===== config.mk =====
export PLATFORM = asap7
export DESIGN_NAME = fpga_host_putchar_gen
export DESIGN_NICKNAME = d
export VERILOG_FILES = /design/src/rtl/bp_fpga_host_pkg.sv /design/src/rtl/bp_fpga_host_debounce.sv /design/src/rtl/fpga_host_putchar_gen.sv
export SDC_FILE = /design/constraint.sdc
export NUM_CORES = 1
export LEC_CHECK = 0
export BUFFER_PORTS_ARGS = -buffer_cell BUFx2_ASAP7_75t_R
export CORE_MARGIN = 1
export CORE_UTILIZATION = 25
export CORNER = BC
export CTS_BUF_LIST = BUFx16f_ASAP7_75t_R
export DETAILED_ROUTE_END_ITERATION = 12
export PLACE_DENSITY = 0.6
export SLEW_MARGIN = 5
export SYNTH_ARGS = -nofsm -noshare
export SYNTH_HDL_FRONTEND = slang
export SYNTH_SLANG_ARGS = --single-unit

===== constraint.sdc =====
# times in ps, capacitances in fF
create_clock -name clk_i -period 200 [get_ports clk_i]
set_input_delay 30 -clock clk_i [delete_from_list [all_inputs] [get_ports clk_i]]
set_output_delay 30 -clock clk_i [all_outputs]
set_load 1 [all_outputs]

===== src/rtl/bp_fpga_host_pkg.sv =====
// Shared types and constants for the fpga_host putchar stimulus generator:
// the send FSM state enum, a compact BedRock I/O message layout, the default
// putchar address and the default debounce length.
package bp_fpga_host_pkg;

    // Supported BP configurations (only the default one is modelled here)
    typedef enum logic [0:0] {
        e_bp_default_cfg = 1'b0
    } bp_params_e;

    typedef enum logic [2:0] {
        e_reset = 3'd0,
        e_ready = 3'd1,
        e_send  = 3'd2,
        e_resp  = 3'd3
    } send_state_e;

    localparam int paddr_width_gp   = 40;
    localparam int io_data_width_gp = 64;
    localparam int io_payload_w_gp  = 16;

    localparam logic [63:0] putchar_base_addr_gp = 64'h0010_1000;
    localparam int          debounce_cycles_gp   = 1000000;

    typedef enum logic [3:0] {
        e_bedrock_mem_rd    = 4'd0,
        e_bedrock_mem_wr    = 4'd1,
        e_bedrock_mem_uc_rd = 4'd2,
        e_bedrock_mem_uc_wr = 4'd3,
        e_bedrock_mem_pre   = 4'd4,
        e_bedrock_mem_amo   = 4'd5
    } bp_bedrock_mem_type_e;

    typedef enum logic [3:0] {
        e_bedrock_store   = 4'd0,
        e_bedrock_amoswap = 4'd1,
        e_bedrock_amoadd  = 4'd2
    } bp_bedrock_subop_e;

    typedef enum logic [2:0] {
        e_bedrock_msg_size_1  = 3'd0,
        e_bedrock_msg_size_2  = 3'd1,
        e_bedrock_msg_size_4  = 3'd2,
        e_bedrock_msg_size_8  = 3'd3,
        e_bedrock_msg_size_16 = 3'd4,
        e_bedrock_msg_size_32 = 3'd5,
        e_bedrock_msg_size_64 = 3'd6
    } bp_bedrock_msg_size_e;

    typedef struct packed {
        bp_bedrock_mem_type_e mem;
    } bp_bedrock_msg_type_s;

    typedef struct packed {
        logic [io_payload_w_gp-1:0] payload;
        bp_bedrock_subop_e          subop;
        logic [paddr_width_gp-1:0]  addr;
        bp_bedrock_msg_size_e       size;
        bp_bedrock_msg_type_s       msg_type;
    } bp_bedrock_io_mem_header_s;

    typedef struct packed {
        bp_bedrock_io_mem_header_s   header;
        logic [io_data_width_gp-1:0] data;
    } bp_bedrock_io_mem_msg_s;

    localparam int io_mem_msg_width_gp = $bits(bp_bedrock_io_mem_msg_s);

endpackage


===== src/rtl/bp_fpga_host_debounce.sv =====
// Push-button conditioner: two-flop synchronizer, stability counter,
// accepted level and a one-cycle pulse on each accepted rising edge.
module bp_fpga_host_debounce
    import bp_fpga_host_pkg::*;
#(
    parameter int cycles_p = debounce_cycles_gp
) (
    input  logic clk_i,
    input  logic reset_n_i,
    input  logic raw_i,
    output logic level_o,
    output logic rise_o
);

    localparam int                  cnt_w_lp   = $clog2(cycles_p + 1);
    localparam logic [cnt_w_lp-1:0] cnt_max_lp = cnt_w_lp'(cycles_p);

    logic                sync1_q, sync2_q;
    logic                last_q, last_d;
    logic                level_q, level_d;
    logic                rise_q, rise_d;
    logic [cnt_w_lp-1:0] cnt_q, cnt_d;

    // Count consecutive equal samples; accept the level once the run is long enough
    always_comb begin
        last_d  = sync2_q;
        level_d = level_q;
        rise_d  = 1'b0;
        cnt_d   = cnt_q;
        if (sync2_q != last_q) begin
            cnt_d = cnt_w_lp'(1);
        end else if (cnt_q != cnt_max_lp) begin
            cnt_d = cnt_q + 1'b1;
        end else begin
            level_d = last_q;
            rise_d  = last_q & ~level_q;
        end
    end

    // Synchronizer and debounce state registers
    always_ff @(posedge clk_i) begin
        if (!reset_n_i) begin
            sync1_q <= 1'b0;
            sync2_q <= 1'b0;
            last_q  <= 1'b0;
            level_q <= 1'b0;
            rise_q  <= 1'b0;
            cnt_q   <= '0;
        end else begin
            sync1_q <= raw_i;
            sync2_q <= sync1_q;
            last_q  <= last_d;
            level_q <= level_d;
            rise_q  <= rise_d;
            cnt_q   <= cnt_d;
        end
    end

    assign level_o = level_q;
    assign rise_o  = rise_q;

endmodule


===== src/rtl/fpga_host_putchar_gen.sv =====
// Button-driven putchar generator for the fpga host io_cmd port: each
// debounced press issues one uncached byte write to the putchar address and
// then consumes the matching response.
// Optional response watchdog: define FPGA_HOST_PUTCHAR_TIMEOUT_EN.
module fpga_host_putchar_gen
    import bp_fpga_host_pkg::*;
#(
    parameter bp_params_e  bp_params_p       = e_bp_default_cfg,
    parameter int          debounce_cycles_p = debounce_cycles_gp,
    parameter logic [63:0] putchar_addr_p    = putchar_base_addr_gp,
    parameter logic [7:0]  init_byte_p       = 8'h30,
    parameter int          timeout_cycles_p  = 2**20
) (
    input  logic                   clk_i,
    input  logic                   reset_n_i,
    input  logic                   button_i,
    output bp_bedrock_io_mem_msg_s io_cmd_o,
    output logic                   io_cmd_v_o,
    input  logic                   io_cmd_ready_and_i,
    input  bp_bedrock_io_mem_msg_s io_resp_i,
    input  logic                   io_resp_v_i,
    output logic                   io_resp_yumi_o,
    output logic                   busy_o,
    output logic [15:0]            sent_count_o,
    output logic                   error_o
);

    send_state_e            state_q, state_d;
    logic [7:0]             byte_q, byte_d;
    logic [15:0]            count_q, count_d;
    logic                   pending_q, pending_d;
    logic                   error_q, error_d;
    logic                   btn_rise;
    logic                   resp_bad;
    logic                   timeout;
    bp_bedrock_io_mem_msg_s cmd_msg;

    logic unused_btn_level;
    logic unused_resp;
    logic unused_cfg;

    bp_fpga_host_debounce #(
        .cycles_p (debounce_cycles_p)
    ) debounce (
        .clk_i     (clk_i),
        .reset_n_i (reset_n_i),
        .raw_i     (button_i),
        .level_o   (unused_btn_level),
        .rise_o    (btn_rise)
    );

    assign unused_resp = ^{io_resp_i.header.payload, io_resp_i.header.subop,
                           io_resp_i.header.size, io_resp_i.data};
    assign unused_cfg  = (bp_params_p == e_bp_default_cfg);

    assign resp_bad = (io_resp_i.header.msg_type.mem != e_bedrock_mem_uc_wr)
                   || (io_resp_i.header.addr != putchar_addr_p[paddr_width_gp-1:0]);

`ifdef FPGA_HOST_PUTCHAR_TIMEOUT_EN
    localparam int wdog_w_lp = $clog2(timeout_cycles_p + 1);

    logic [wdog_w_lp-1:0] wdog_q, wdog_d;

    assign wdog_d  = (state_q == e_resp) ? wdog_q + 1'b1 : '0;
    assign timeout = (state_q == e_resp) && (wdog_q == wdog_w_lp'(timeout_cycles_p - 1));

    // Response watchdog, restarted on every entry into e_resp
    always_ff @(posedge clk_i) begin
        if (!reset_n_i) wdog_q <= '0;
        else            wdog_q <= wdog_d;
    end
`else
    logic unused_timeout;
    assign unused_timeout = (timeout_cycles_p != 0);
    assign timeout        = 1'b0;
`endif

    // Fixed putchar write; only the low data byte varies
    always_comb begin
        cmd_msg                       = '0;
        cmd_msg.header.msg_type.mem   = e_bedrock_mem_uc_wr;
        cmd_msg.header.subop          = e_bedrock_store;
        cmd_msg.header.addr           = putchar_addr_p[paddr_width_gp-1:0];
        cmd_msg.header.size           = e_bedrock_msg_size_1;
        cmd_msg.data[7:0]             = byte_q;
    end

    // Next-state, one-deep press queue, handshakes and response checking
    always_comb begin
        state_d        = state_q;
        byte_d         = byte_q;
        count_d        = count_q;
        pending_d      = pending_q | btn_rise;
        error_d        = error_q;
        io_resp_yumi_o = 1'b0;
        case (state_q)
            e_reset: state_d = e_ready;
            e_ready: begin
                if (pending_q) begin
                    state_d   = e_send;
                    pending_d = btn_rise;
                end
            end
            e_send: begin
                if (io_cmd_ready_and_i) begin
                    state_d = e_resp;
                    byte_d  = byte_q + 8'd1;
                end
            end
            e_resp: begin
                io_resp_yumi_o = io_resp_v_i & reset_n_i;
                if (io_resp_v_i) begin
                    state_d = e_ready;
                    count_d = count_q + 16'd1;
                    if (resp_bad) error_d = 1'b1;
                end else if (timeout) begin
                    state_d = e_ready;
                    error_d = 1'b1;
                end
            end
            default: state_d = e_reset;
        endcase
        // A response nobody asked for is left on the bus and flagged
        if (io_resp_v_i && (state_q != e_resp)) error_d = 1'b1;
    end

    // Control and data registers
    always_ff @(posedge clk_i) begin
        if (!reset_n_i) begin
            state_q   <= e_reset;
            byte_q    <= init_byte_p;
            count_q   <= '0;
            pending_q <= 1'b0;
            error_q   <= 1'b0;
        end else begin
            state_q   <= state_d;
            byte_q    <= byte_d;
            count_q   <= count_d;
            pending_q <= pending_d;
            error_q   <= error_d;
        end
    end

    assign io_cmd_v_o   = reset_n_i & (state_q == e_send);
    assign io_cmd_o     = (state_q == e_send) ? cmd_msg : '0;
    assign busy_o       = (state_q == e_send) || (state_q == e_resp);
    assign sent_count_o = count_q;
    assign error_o      = error_q;

endmodule

==> results by group, run 1 <==
Global route
  • Pin count of the biggest net entering global routing: 22
  • Global-route wire length before repair: 1.44 mm
  • Vias in the first global route: 3299
  • Grt ovf: 0
  • Global Route Usage Sum: 4.24%

STA
  • Post-layout min period: 185 ps
  • Slew HR: 77.9%
  • Final worst-path cycle share: 92.4%
  • # setup viols final: 0
  • Unrepaired setup endpoints after global routing: no
  • Slew @ Worst Pin: 70.8 ps
  • Fmax: 5410 MHz
  • Clk_skew: 2.56 ps
  • Pins Over Slew Limit: 0
  • Final hold vios: 0
  • Setup TNS: 0 ps

Clock network
  • Clk buf depth: 2
  • Insertion delay to the later sink of the worst-skew pair: 32 ps
  • # hold bufs at CTS: 0
  • Root Buffer: BUFx16f
  • Clock Pin Slew Worst Setup and Hold Paths: 10 ps
  • H-tree levels: 2
  • CTS buffer count: 5
  • CTS tree: done
  • Clock sink total: 53

Layout
  • Antenna diodes: 0
  • Fin cells: 621
  • Final nets: 655
  • Utilization after layout: 29.2%
  • Finished Cell Area: 55.8 µm²
  • Share of layout cells above drive strength 1: 29.5%
  • FILL cells: 922
  • Area Growth Syn to Fin: 14.9%

Route
  • Via density: 5.55
  • Post-Route WL: 961 µm
  • Via Count: 3448
  • M4 routed WL: 165 µm
  • WL/cell: 1.55 µm
  • Initial DRC count: 78
  • DRC errors left: 0
  • First-pass detailed-route iteration total: 3
  • Routed length on M2: 365 µm
  • DR WL M3: 354 µm
  • Post-DRT Antenna Nets: 0

Die
  • I/O pin cnt: 287
  • Die area: 254 µm²
  • Die Wd: 15.9 µm
  • Core area: 191 µm²
  • Rows: 51
  • Die Ht: 15.9 µm
  • Starting density of the core: 25.4%

Power
  • Clock power frac: 43.9%
  • Total power: 0.868 mW
  • Static Leak: 31.7 nW
  • Pwr/cell area: 15600 nW/µm²
  • Sequential Power Share: 47.0%
  • Psw: 0.198 mW
  • Comb pwr share: 9.1%
  • Int Power: 0.670 mW
  • Switching part of the total: 22.8%
  • VDD IR max: 6.16 mV

Logic synthesis
  • Syn. warnings: 1
  • Most common flop cell mapped by yosys: DFFHQNx1
  • Post-synth ARST share: 0%
  • Most numerous cell in the Yosys netlist: BUFx2
  • Commonest cells in the synthesized netlist: BUFx2 (134), DFFHQNx1 (53), INVx1 (37)
  • Synth Instances: 432
  • Largest area contributor in the netlist: DFFHQNx1
  • Cell area after synthesis: 48.6 µm²
  • Post-synthesis sequential area ratio: 31.8%
  • Synth Register Bits: 53
  • Syn avg cell area: 0.112 µm²
  • Post-synth top area share: 31.8%
  • Top area cells in the synthesized netlist: DFFHQNx1 (32%), BUFx2 (20%), AND3x1 (5.8%)
  • Number of distinct library cells after synthesis: 28

Setup path
  • Data arrival, critical path: 155 ps
  • CP max FO: 8
  • Worst Path Required: 170 ps
  • Critical Path Sink Type: primary output
  • Worst Setup Start Kind: flop
  • CP Class: reg2out

Worst hold path
  • HP Class: in2reg

Status
  • Status: finished clean

Placement
  • Gpl congestion: 0.548
  • Post-Place Cell Area: 53.9 µm²
  • Dpl cells: 613
  • IO buf count: 80
  • HPWL after DPL: 792 µm

Run
  • Max_cap viols: 0
state kept, by name, summed over array words and instances (netlist names):
name,cells
debounce.cnt_q,20
sent_count_o,16
byte_q,8
state_q,2
debounce.last_d,1
debounce.last_q,1
debounce.level_o,1
debounce.rise_o,1
debounce.sync1_q,1
error_o,1
pending_q,1
metrics by stage:
stage / worst slack (ps) / hold slack [ps]
after floorplan: 7.38 / 32.2
after global placement: 13.4 / 32.3
after detailed placement: 13.7 / 32.8
after CTS: 0.721 / 9.29
after global routing: 7.22 / 8.84
final: 15.1 / 9.68
worst max-delay path, stage by stage (launching register included):
cell and delay (ps):
DFFHQNx1 46, BUFx3 22, NAND2x2 20, INVx1 16
BUFx2 18
worst paths after layout:
path / start / end / slack, ps / cells past startpoint
worst max-delay path: state_q[0] / io_cmd_o[91] / 15 / 4
worst min-delay path: button_i / debounce.sync1_q / 10 / 2
worst max register to register: debounce.cnt_q[4] / debounce.cnt_q[9] / 19 / 5
worst min register to register: debounce.rise_o / pending_q / 31 / 1
cells in the final DEF, fill, tap and decap left out, types with 6 or more instances in the layout:
cell	n
AND3x1	32
AND2x2	9
DFFHQNx1	53
OR3x1	16
AND4x1	10
BUFx2	80
NAND2x1	14
BUFx3	20
AO21x1	9
TIELOx1	119
NOR2x1	15
OA211x2	6
OR5x1	13
AOI21x1	7
OAI21x1	13
OA21x2	6
OR4x1	20
INVx1	36
OR2x2	9
what timing repair did:
action	CTS	global route
setup endpoints to repair	10	6
pin swaps	0	1
gates resized for setup	1	1
setup buffers	0	1
area by class of cell:
cell class | count | area (µm²) | area share (%)
multi-input cells | 203 | 21.2 | 38.0
clock inverters | 2 | 0.131 | 0.235
well taps | 102 | 2.97 | 5.33
repair buffers | 100 | 7.58 | 13.6
tie cells | 119 | 5.21 | 9.33
clock buffers | 5 | 1.60 | 2.88
flip-flops and latches | 53 | 15.5 | 27.7
inverters | 37 | 1.63 | 2.93
kinds of logic after synthesis:
family          share of synthesized area (%)
flops                                    31.8
other cells                            0.0901
simple gates                             29.4
buf+inv                                  24.5
xor+xnor                                 2.31
compound gates                           11.8
routing by layer:
layer / vias up / share of wire (%) / global-route usage, %
M6: 0 / 0 / 0
M3: 253 / 37 / 6.94
M7: - / 0 / 0
M4: 90 / 17 / 2.81
M1: 1397 / - / -
M5: 0 / 7.9 / 1.92
M2: 1708 / 38 / 9.46
power by group through the flow:
stage               logic [mW]  clock network, mW  registers [mW]
floorplan               0.0992                  0           0.421
global placement        0.0763                  0           0.420
detailed placement      0.0764                  0           0.420
CTS                     0.0768              0.388           0.409
global route            0.0850              0.398           0.408
finish                  0.0788              0.381           0.408
No activity file was read; power rests on OpenSTA's default activity.
==> inputs of run 2 (changes only) <==
--- a/config.mk
+++ b/config.mk
@@ -7,11 +7,11 @@
 export LEC_CHECK = 0
 export BUFFER_PORTS_ARGS = -buffer_cell BUFx2_ASAP7_75t_R
 export CORE_MARGIN = 1
-export CORE_UTILIZATION = 25
+export CORE_UTILIZATION = 43
 export CORNER = BC
 export CTS_BUF_LIST = BUFx16f_ASAP7_75t_R
 export DETAILED_ROUTE_END_ITERATION = 12
-export PLACE_DENSITY = 0.6
+export PLACE_DENSITY = 0.89
 export SLEW_MARGIN = 5
 export SYNTH_ARGS = -nofsm -noshare
 export SYNTH_HDL_FRONTEND = slang
==> results by group, run 2 (synthesis gave the netlist of run 1 again) <==
STA
  • Fin worst setup slack: 11.4 ps (-3.77 ps)
  • Slew @ Worst Pin: 63.0 ps (-7.84 ps)
  • Slew HR: 80.3% (+2.5 points)
  • Unrepaired setup endpoints after global routing: no
  • Post-layout min period: 189 ps (+3.77 ps)
  • # setup viols final: 0 (unchanged)
  • Setup TNS: 0 ps (unchanged)
  • Fmax: 5300 MHz (-2.0%)
  • Pins Over Slew Limit: 0 (unchanged)
  • Clk_skew: 2.39 ps (-0.174 ps)
  • Final worst-path cycle share: 94.3% (+1.9 points)
  • Final hold vios: 0 (unchanged)

Setup path
  • Sequence of cells on the critical path: BUFx3, INVx2, NAND2x2, INVx1, BUFx2
  • Data arrival, critical path: 159 ps (+4 ps)
  • Worst Setup Start Kind: flop
  • Path depth of the worst reg2reg path: 5 (unchanged)
  • CP max FO: 7 (-1)
  • Critical Path Slowest Stage Cell: DFFHQNx1
  • CP Class: reg2out
  • Worst Path Required: 170 ps (about the same)
  • CP max stage delay: 42 ps (-4 ps)
  • Critical Path Sink Type: primary output

Route
  • Via density: 6.06 (+9.1%)
  • Initial DRC count: 71 (-9.0%)
  • WL/cell: 1.64 µm (+6.1%)
  • M4 routed WL: 119 µm (-28%)
  • DRC errors left: 0 (unchanged)
  • Routed length on M2: 335 µm (-8.2%)
  • DR WL M3: 471 µm (+33%)
  • First-pass detailed-route iteration total: 3 (unchanged)
  • Via Count: 3615 (+4.8%)
  • Post-DRT Antenna Nets: 0 (unchanged)
  • Post-Route WL: 980 µm (+2.0%)

Clock network
  • Clock sink total: 53 (unchanged)
  • Clk buf depth: 2 (unchanged)
  • # hold bufs at CTS: 0 (unchanged)
  • CTS tree: done
  • H-tree levels: 2 (unchanged)
  • Root Buffer: BUFx16f
  • CTS buffer count: 5 (unchanged)
  • Clock Pin Slew Worst Setup and Hold Paths: 10 ps (about the same)
  • Insertion delay to the later sink of the worst-skew pair: 33 ps (about the same)

Global route
  • M3 Usage GRT: 14.4% (+7.5 points)
  • Vias in the first global route: 3515 (+6.5%)
  • Grt ovf: 0 (unchanged)
  • Pin count of the biggest net entering global routing: 22 (unchanged)
  • Global-route wire length before repair: 1.56 mm (+8.0%)
  • M4 Resource Use GR: 3.18% (+0.37 points)
  • Global Route Usage Sum: 7.09% (+2.8 points)
  • Grt M2 use: 14.5% (+5.0 points)
  • Busiest grt layer: M2

Layout
  • Largest reg by FF count: debounce.cnt_q
  • Area of the multi-input gates: 21.3 µm² (+0.41%)
  • Final nets: 654 (-0.15%)
  • Antenna diodes: 0 (unchanged)
  • Share of layout cells above drive strength 1: 29.1% (-0.39 points)
  • Area Growth Syn to Fin: 13.6%
  • FILL cells: 541 (-41%)
  • Most frequent cells in the layout: TIELOx1 (119), BUFx2 (80), DFFHQNx1 (53), INVx1 (37), AND3x1 (32)
  • Commonest non-fill, non-tap cell in the layout: TIELOx1
  • FF/Latch Area: 15.5 µm² (unchanged)
  • Number of flip-flops in the largest register: 20 (unchanged)

Run
  • Max_cap viols: 0 (unchanged)

Worst hold path
  • HP Class: in2reg
  • Hold path depth: 2 (unchanged)

Die
  • Die area: 159 µm² (-37%)
  • Die Wd: 12.6 µm (-21%)
  • Starting density of the core: 43.6% (+18 points)
  • Die Ht: 12.6 µm (-21%)
  • Rows: 39 (-24%)
  • Core area: 111 µm² (-42%)
  • I/O pin cnt: 287 (unchanged)

Placement
  • Gpl congestion: 0.546 (-0.35%)
  • IO buf count: 80 (unchanged)
  • Worst slack, placed: 13.3 ps (-0.323 ps)
  • HPWL after DPL: 787 µm (-0.67%)

Power
  • Pwr/cell area: 16000 nW/µm² (+2.6%)
  • VDD IR max: 7.77 mV (+26%)
  • Static Leak: 31.7 nW (-0.20%)

Status
  • Status: finished clean
-- run 2: cell count changes in the layout (fill, tap and decap cells not counted), sizes merged --
cell / before / now
BUF: 105 / 103
INV: 39 / 40
NAND2: 15 / 16
-- run 2: final timing paths --
path              slack [ps]                to              from
setup / recovery          11      io_cmd_o[64]        state_q[1]
hold / removal            10  debounce.sync1_q          button_i
setup reg to reg          16   sent_count_o[5]   sent_count_o[2]
hold reg to reg           33   debounce.last_d  debounce.sync1_q
-- run 2: through the flow --
stage          hold WS, ps  cells  utilization, %  power, mW  cell area (µm²)
2_1_floorplan         32.2    550               -      0.520             53.7
3_3_place_gp          32.8    587            47.6      0.495             53.1
3_5_place_dp          33.3    587            47.6      0.496             53.1
4_1_cts               9.32    597            49.5      0.879             55.1
5_1_grt               8.42    597            49.5      0.899             55.1
6_report              10.3    597            49.5      0.881             55.1
-- run 2: where the power goes --
group	switching, mW	internal, mW
clock	0.157	0.236
combinational	0.0476	0.0318
sequential	0.00260	0.406
total	0.208	0.673
-- run 2: area by class of cell --
cell class	count	area share, %
Tap cell	78	4.12
Clock inverter	3	0.397
Inverter	37	2.96
Timing Repair Buffer	98	13.5
Multi-Input combinational cell	204	38.6
Sequential cell	53	28.0
Clock buffer	5	2.91
Tie cell	119	9.44
-- run 2: repair_timing --
item / in CTS / in global routing
gates resized for setup: 2 / 0
setup buffers: 1 / 0
endpoints found under the setup margin: 10 / 0
-- run 2: metal layers --
metal / part of all wire, % / vias to the layer above
M2: 34 / 1818
M1: - / 1397
M3: 48 / 301
M4: 12 / 99
M6: 0 / 0
M7: 0 / -
M5: 5.4 / 0
-- run 2: worst max-delay path, delay by kind of cell (launching register included) --
kind	cells	cell delay, ps
buf+inv	4	65
flops	1	42
simple gates	1	17
==> inputs of run 3 (changes only) <==
--- a/config.mk
+++ b/config.mk
@@ -11,7 +11,7 @@
 export CORNER = BC
 export CTS_BUF_LIST = BUFx16f_ASAP7_75t_R
 export DETAILED_ROUTE_END_ITERATION = 12
-export PLACE_DENSITY = 0.89
+export PLACE_DENSITY = 0.86
 export SLEW_MARGIN = 5
 export SYNTH_ARGS = -nofsm -noshare
 export SYNTH_HDL_FRONTEND = slang
==> results by group, run 3 (synthesis gave the netlist of run 1 again) <==
Status
  • Status: finished clean

STA
  • Min Hold Slack: 9.49 ps (-0.849 ps)
  • Post-layout min period: 193 ps (+4.11 ps)
  • Final worst-path cycle share: 96.4% (+2.1 points)
  • Setup TNS: 0 ps (unchanged)
  • # setup viols final: 0 (unchanged)
  • Fmax: 5190 MHz (-2.1%)
  • Slew @ Worst Pin: 70.2 ps (+7.24 ps)
  • Fin worst setup slack: 7.25 ps (-4.11 ps)
  • Slew HR: 78.1% (-2.3 points)
  • Pins Over Slew Limit: 0 (unchanged)
  • Final hold vios: 0 (unchanged)
  • Clk_skew: 2.73 ps (+0.340 ps)

Clock network
  • Clk buf depth: 2 (unchanged)
  • Insertion delay to the later sink of the worst-skew pair: 33 ps (about the same)
  • H-tree levels: 2 (unchanged)
  • # hold bufs at CTS: 0 (unchanged)
  • Root Buffer: BUFx16f
  • CTS tree: done
  • Clock Pin Slew Worst Setup and Hold Paths: 10 ps (about the same)
  • Clock sink total: 53 (unchanged)
  • CTS buffer count: 5 (unchanged)

Placement
  • Worst slack, placed: 14.8 ps (+1.48 ps)
  • HPWL after DPL: 810 µm (+3.0%)
  • IO buf count: 80 (unchanged)
  • Gpl congestion: 0.550 (+0.77%)
  • Post-Place Cell Area: 53.1 µm² (about the same)

Global route
  • Global Route Usage Sum: 7.21% (+0.12 points)
  • Pin count of the biggest net entering global routing: 19 (-14%)
  • Vias in the first global route: 3516 (+0.028%)
  • Grt ovf: 0 (unchanged)
  • Global-route wire length before repair: 1.56 mm (unchanged)

Layout
  • FILL cells: 553 (+2.2%)
  • Number of flip-flops in the largest register: 20 (unchanged)
  • Largest reg by FF count: debounce.cnt_q
  • Share of layout cells above drive strength 1: 29.3% (+0.19 points)
  • Finished Cell Area: 55.3 µm² (+0.37%)
  • Area Growth Syn to Fin: 14.0%
  • Final nets: 654 (unchanged)
  • Most frequent cells in the layout: TIELOx1 (119), BUFx2 (80), DFFHQNx1 (53), INVx1 (37), AND3x1 (32)
  • Antenna diodes: 0 (unchanged)
  • Commonest non-fill, non-tap cell in the layout: TIELOx1

Die
  • I/O pin cnt: 287 (unchanged)
  • Die Ht: 12.6 µm (unchanged)
  • Starting density of the core: 43.6% (unchanged)
  • Die Wd: 12.6 µm (unchanged)
  • Rows: 39 (unchanged)
  • Die area: 159 µm² (unchanged)
  • Core area: 111 µm² (unchanged)

Setup path
  • Most common cell on crit path: INVx1
  • Worst Path Required: 170 ps (about the same)
  • Worst setup endpoint: io_cmd_o[91]
  • Worst Setup SP: state_q[1]
  • CP max stage delay: 42 ps (about the same)
  • Worst Setup Start Kind: flop
  • CP Class: reg2out
  • Critical Path Sink Type: primary output
  • Path depth of the worst reg2reg path: 5 (unchanged)
  • Critical Path Slowest Stage Cell: DFFHQNx1
  • R2R Setup Slk: 15 ps (about the same)
  • Data arrival, critical path: 163 ps (+4 ps)
  • Crit Reg-Reg Endpoint: sent_count_o[12]
  • CP max FO: 9 (+2)
  • Sequence of cells on the critical path: BUFx3, INVx1, NAND2x2, INVx1, BUFx2
  • RR Startpoint: sent_count_o[1]

Route
  • Post-DRT Antenna Nets: 0 (unchanged)
  • First-pass detailed-route iteration total: 4 (+1)
  • Via Count: 3653 (+1.1%)
  • Post-Route WL: 987 µm (+0.71%)
  • Via density: 6.12 (+1.1%)
  • WL/cell: 1.65 µm (+0.71%)
  • DRC errors left: 0 (unchanged)
  • Initial DRC count: 81 (+14%)

Power
  • Total power: 0.929 mW (+5.5%)
  • Static Leak: 31.9 nW (+0.66%)
  • VDD IR max: 7.54 mV (-2.9%)
  • Psw: 0.213 mW (+2.4%)
  • Clock power frac: 47.5% (+2.9 points)
  • Comb pwr share: 8.6% (-0.4 points)
  • Switching part of the total: 22.9% (-0.69 points)
  • Int Power: 0.717 mW (+6.5%)
  • Sequential Power Share: 44.0% (-2.4 points)
  • Pwr/cell area: 16800 nW/µm² (+5.1%)

Run
  • Max_cap viols: 0 (unchanged)

Worst hold path
  • HP Class: in2reg
  • Hold wc startpoint: button_i
==> run 3: worst min path at each step <==
stage	end	depth (start not counted)	slack (ps)
finish	debounce.sync1_q	2	9
global route	debounce.sync1_q	2	9
CTS	debounce.sync1_q	2	9
detailed placement	pending_q	1	33
global placement	pending_q	1	33
floorplan	debounce.sync1_q	1	32
==> run 3: layer usage <==
metal  vias to the layer above  global-route usage (%)  routed length, µm
M7                           -                       0                  0
M1                        1396                       -                  -
M3                         325                    15.0                476
M6                           0                       0                  0
M5                           0                    2.91                 58
M2                        1824                    14.2                329
M4                         108                    3.16                123
==> run 3: critical path: cells and delay by family (launching register included) <==
kind          cells  cell delay, ps
flops             1              42
buf+inv           4              65
simple gates      1              21
==> run 3: timing repair <==
action                                 in CTS  in global routing
setup buffers                               0                  1
endpoints found under the hold margin       0                  0
setup endpoints to repair                   4                  4
resized for setup                           1                  0
pin swaps                                   0                  1
cloned                                      0                  0
==> run 3: through the flow <==
stage                     instances  util, %
after floorplan                 550        -
after global placement          588     47.6
after detailed placement        588     47.6
after CTS                       596     49.6
after global routing            597     49.7
final                           597     49.7
==> run 3: area by class of cell <==
type                       count  area (µm²)  share of cell area [%]
clock buffer                   6        1.92                    3.48
multi-input combinational    203        21.2                    38.3
tap                           78        2.27                    4.11
sequential                    53        15.5                    27.9
clock inverter                 2       0.175                   0.316
inverter                      37        1.62                    2.92
tie                          119        5.21                    9.40
timing repair buffer          99        7.49                    13.5
==> run 3: power by group through the flow <==
stage | Clock (mW) | Sequential (mW) | Combinational, mW
after global routing | 0.454 | 0.408 | 0.0851
final | 0.441 | 0.409 | 0.0797
after detailed placement | 0 | 0.420 | 0.0765
after floorplan | 0 | 0.421 | 0.0992
after global placement | 0 | 0.420 | 0.0755
after CTS | 0.443 | 0.409 | 0.0768
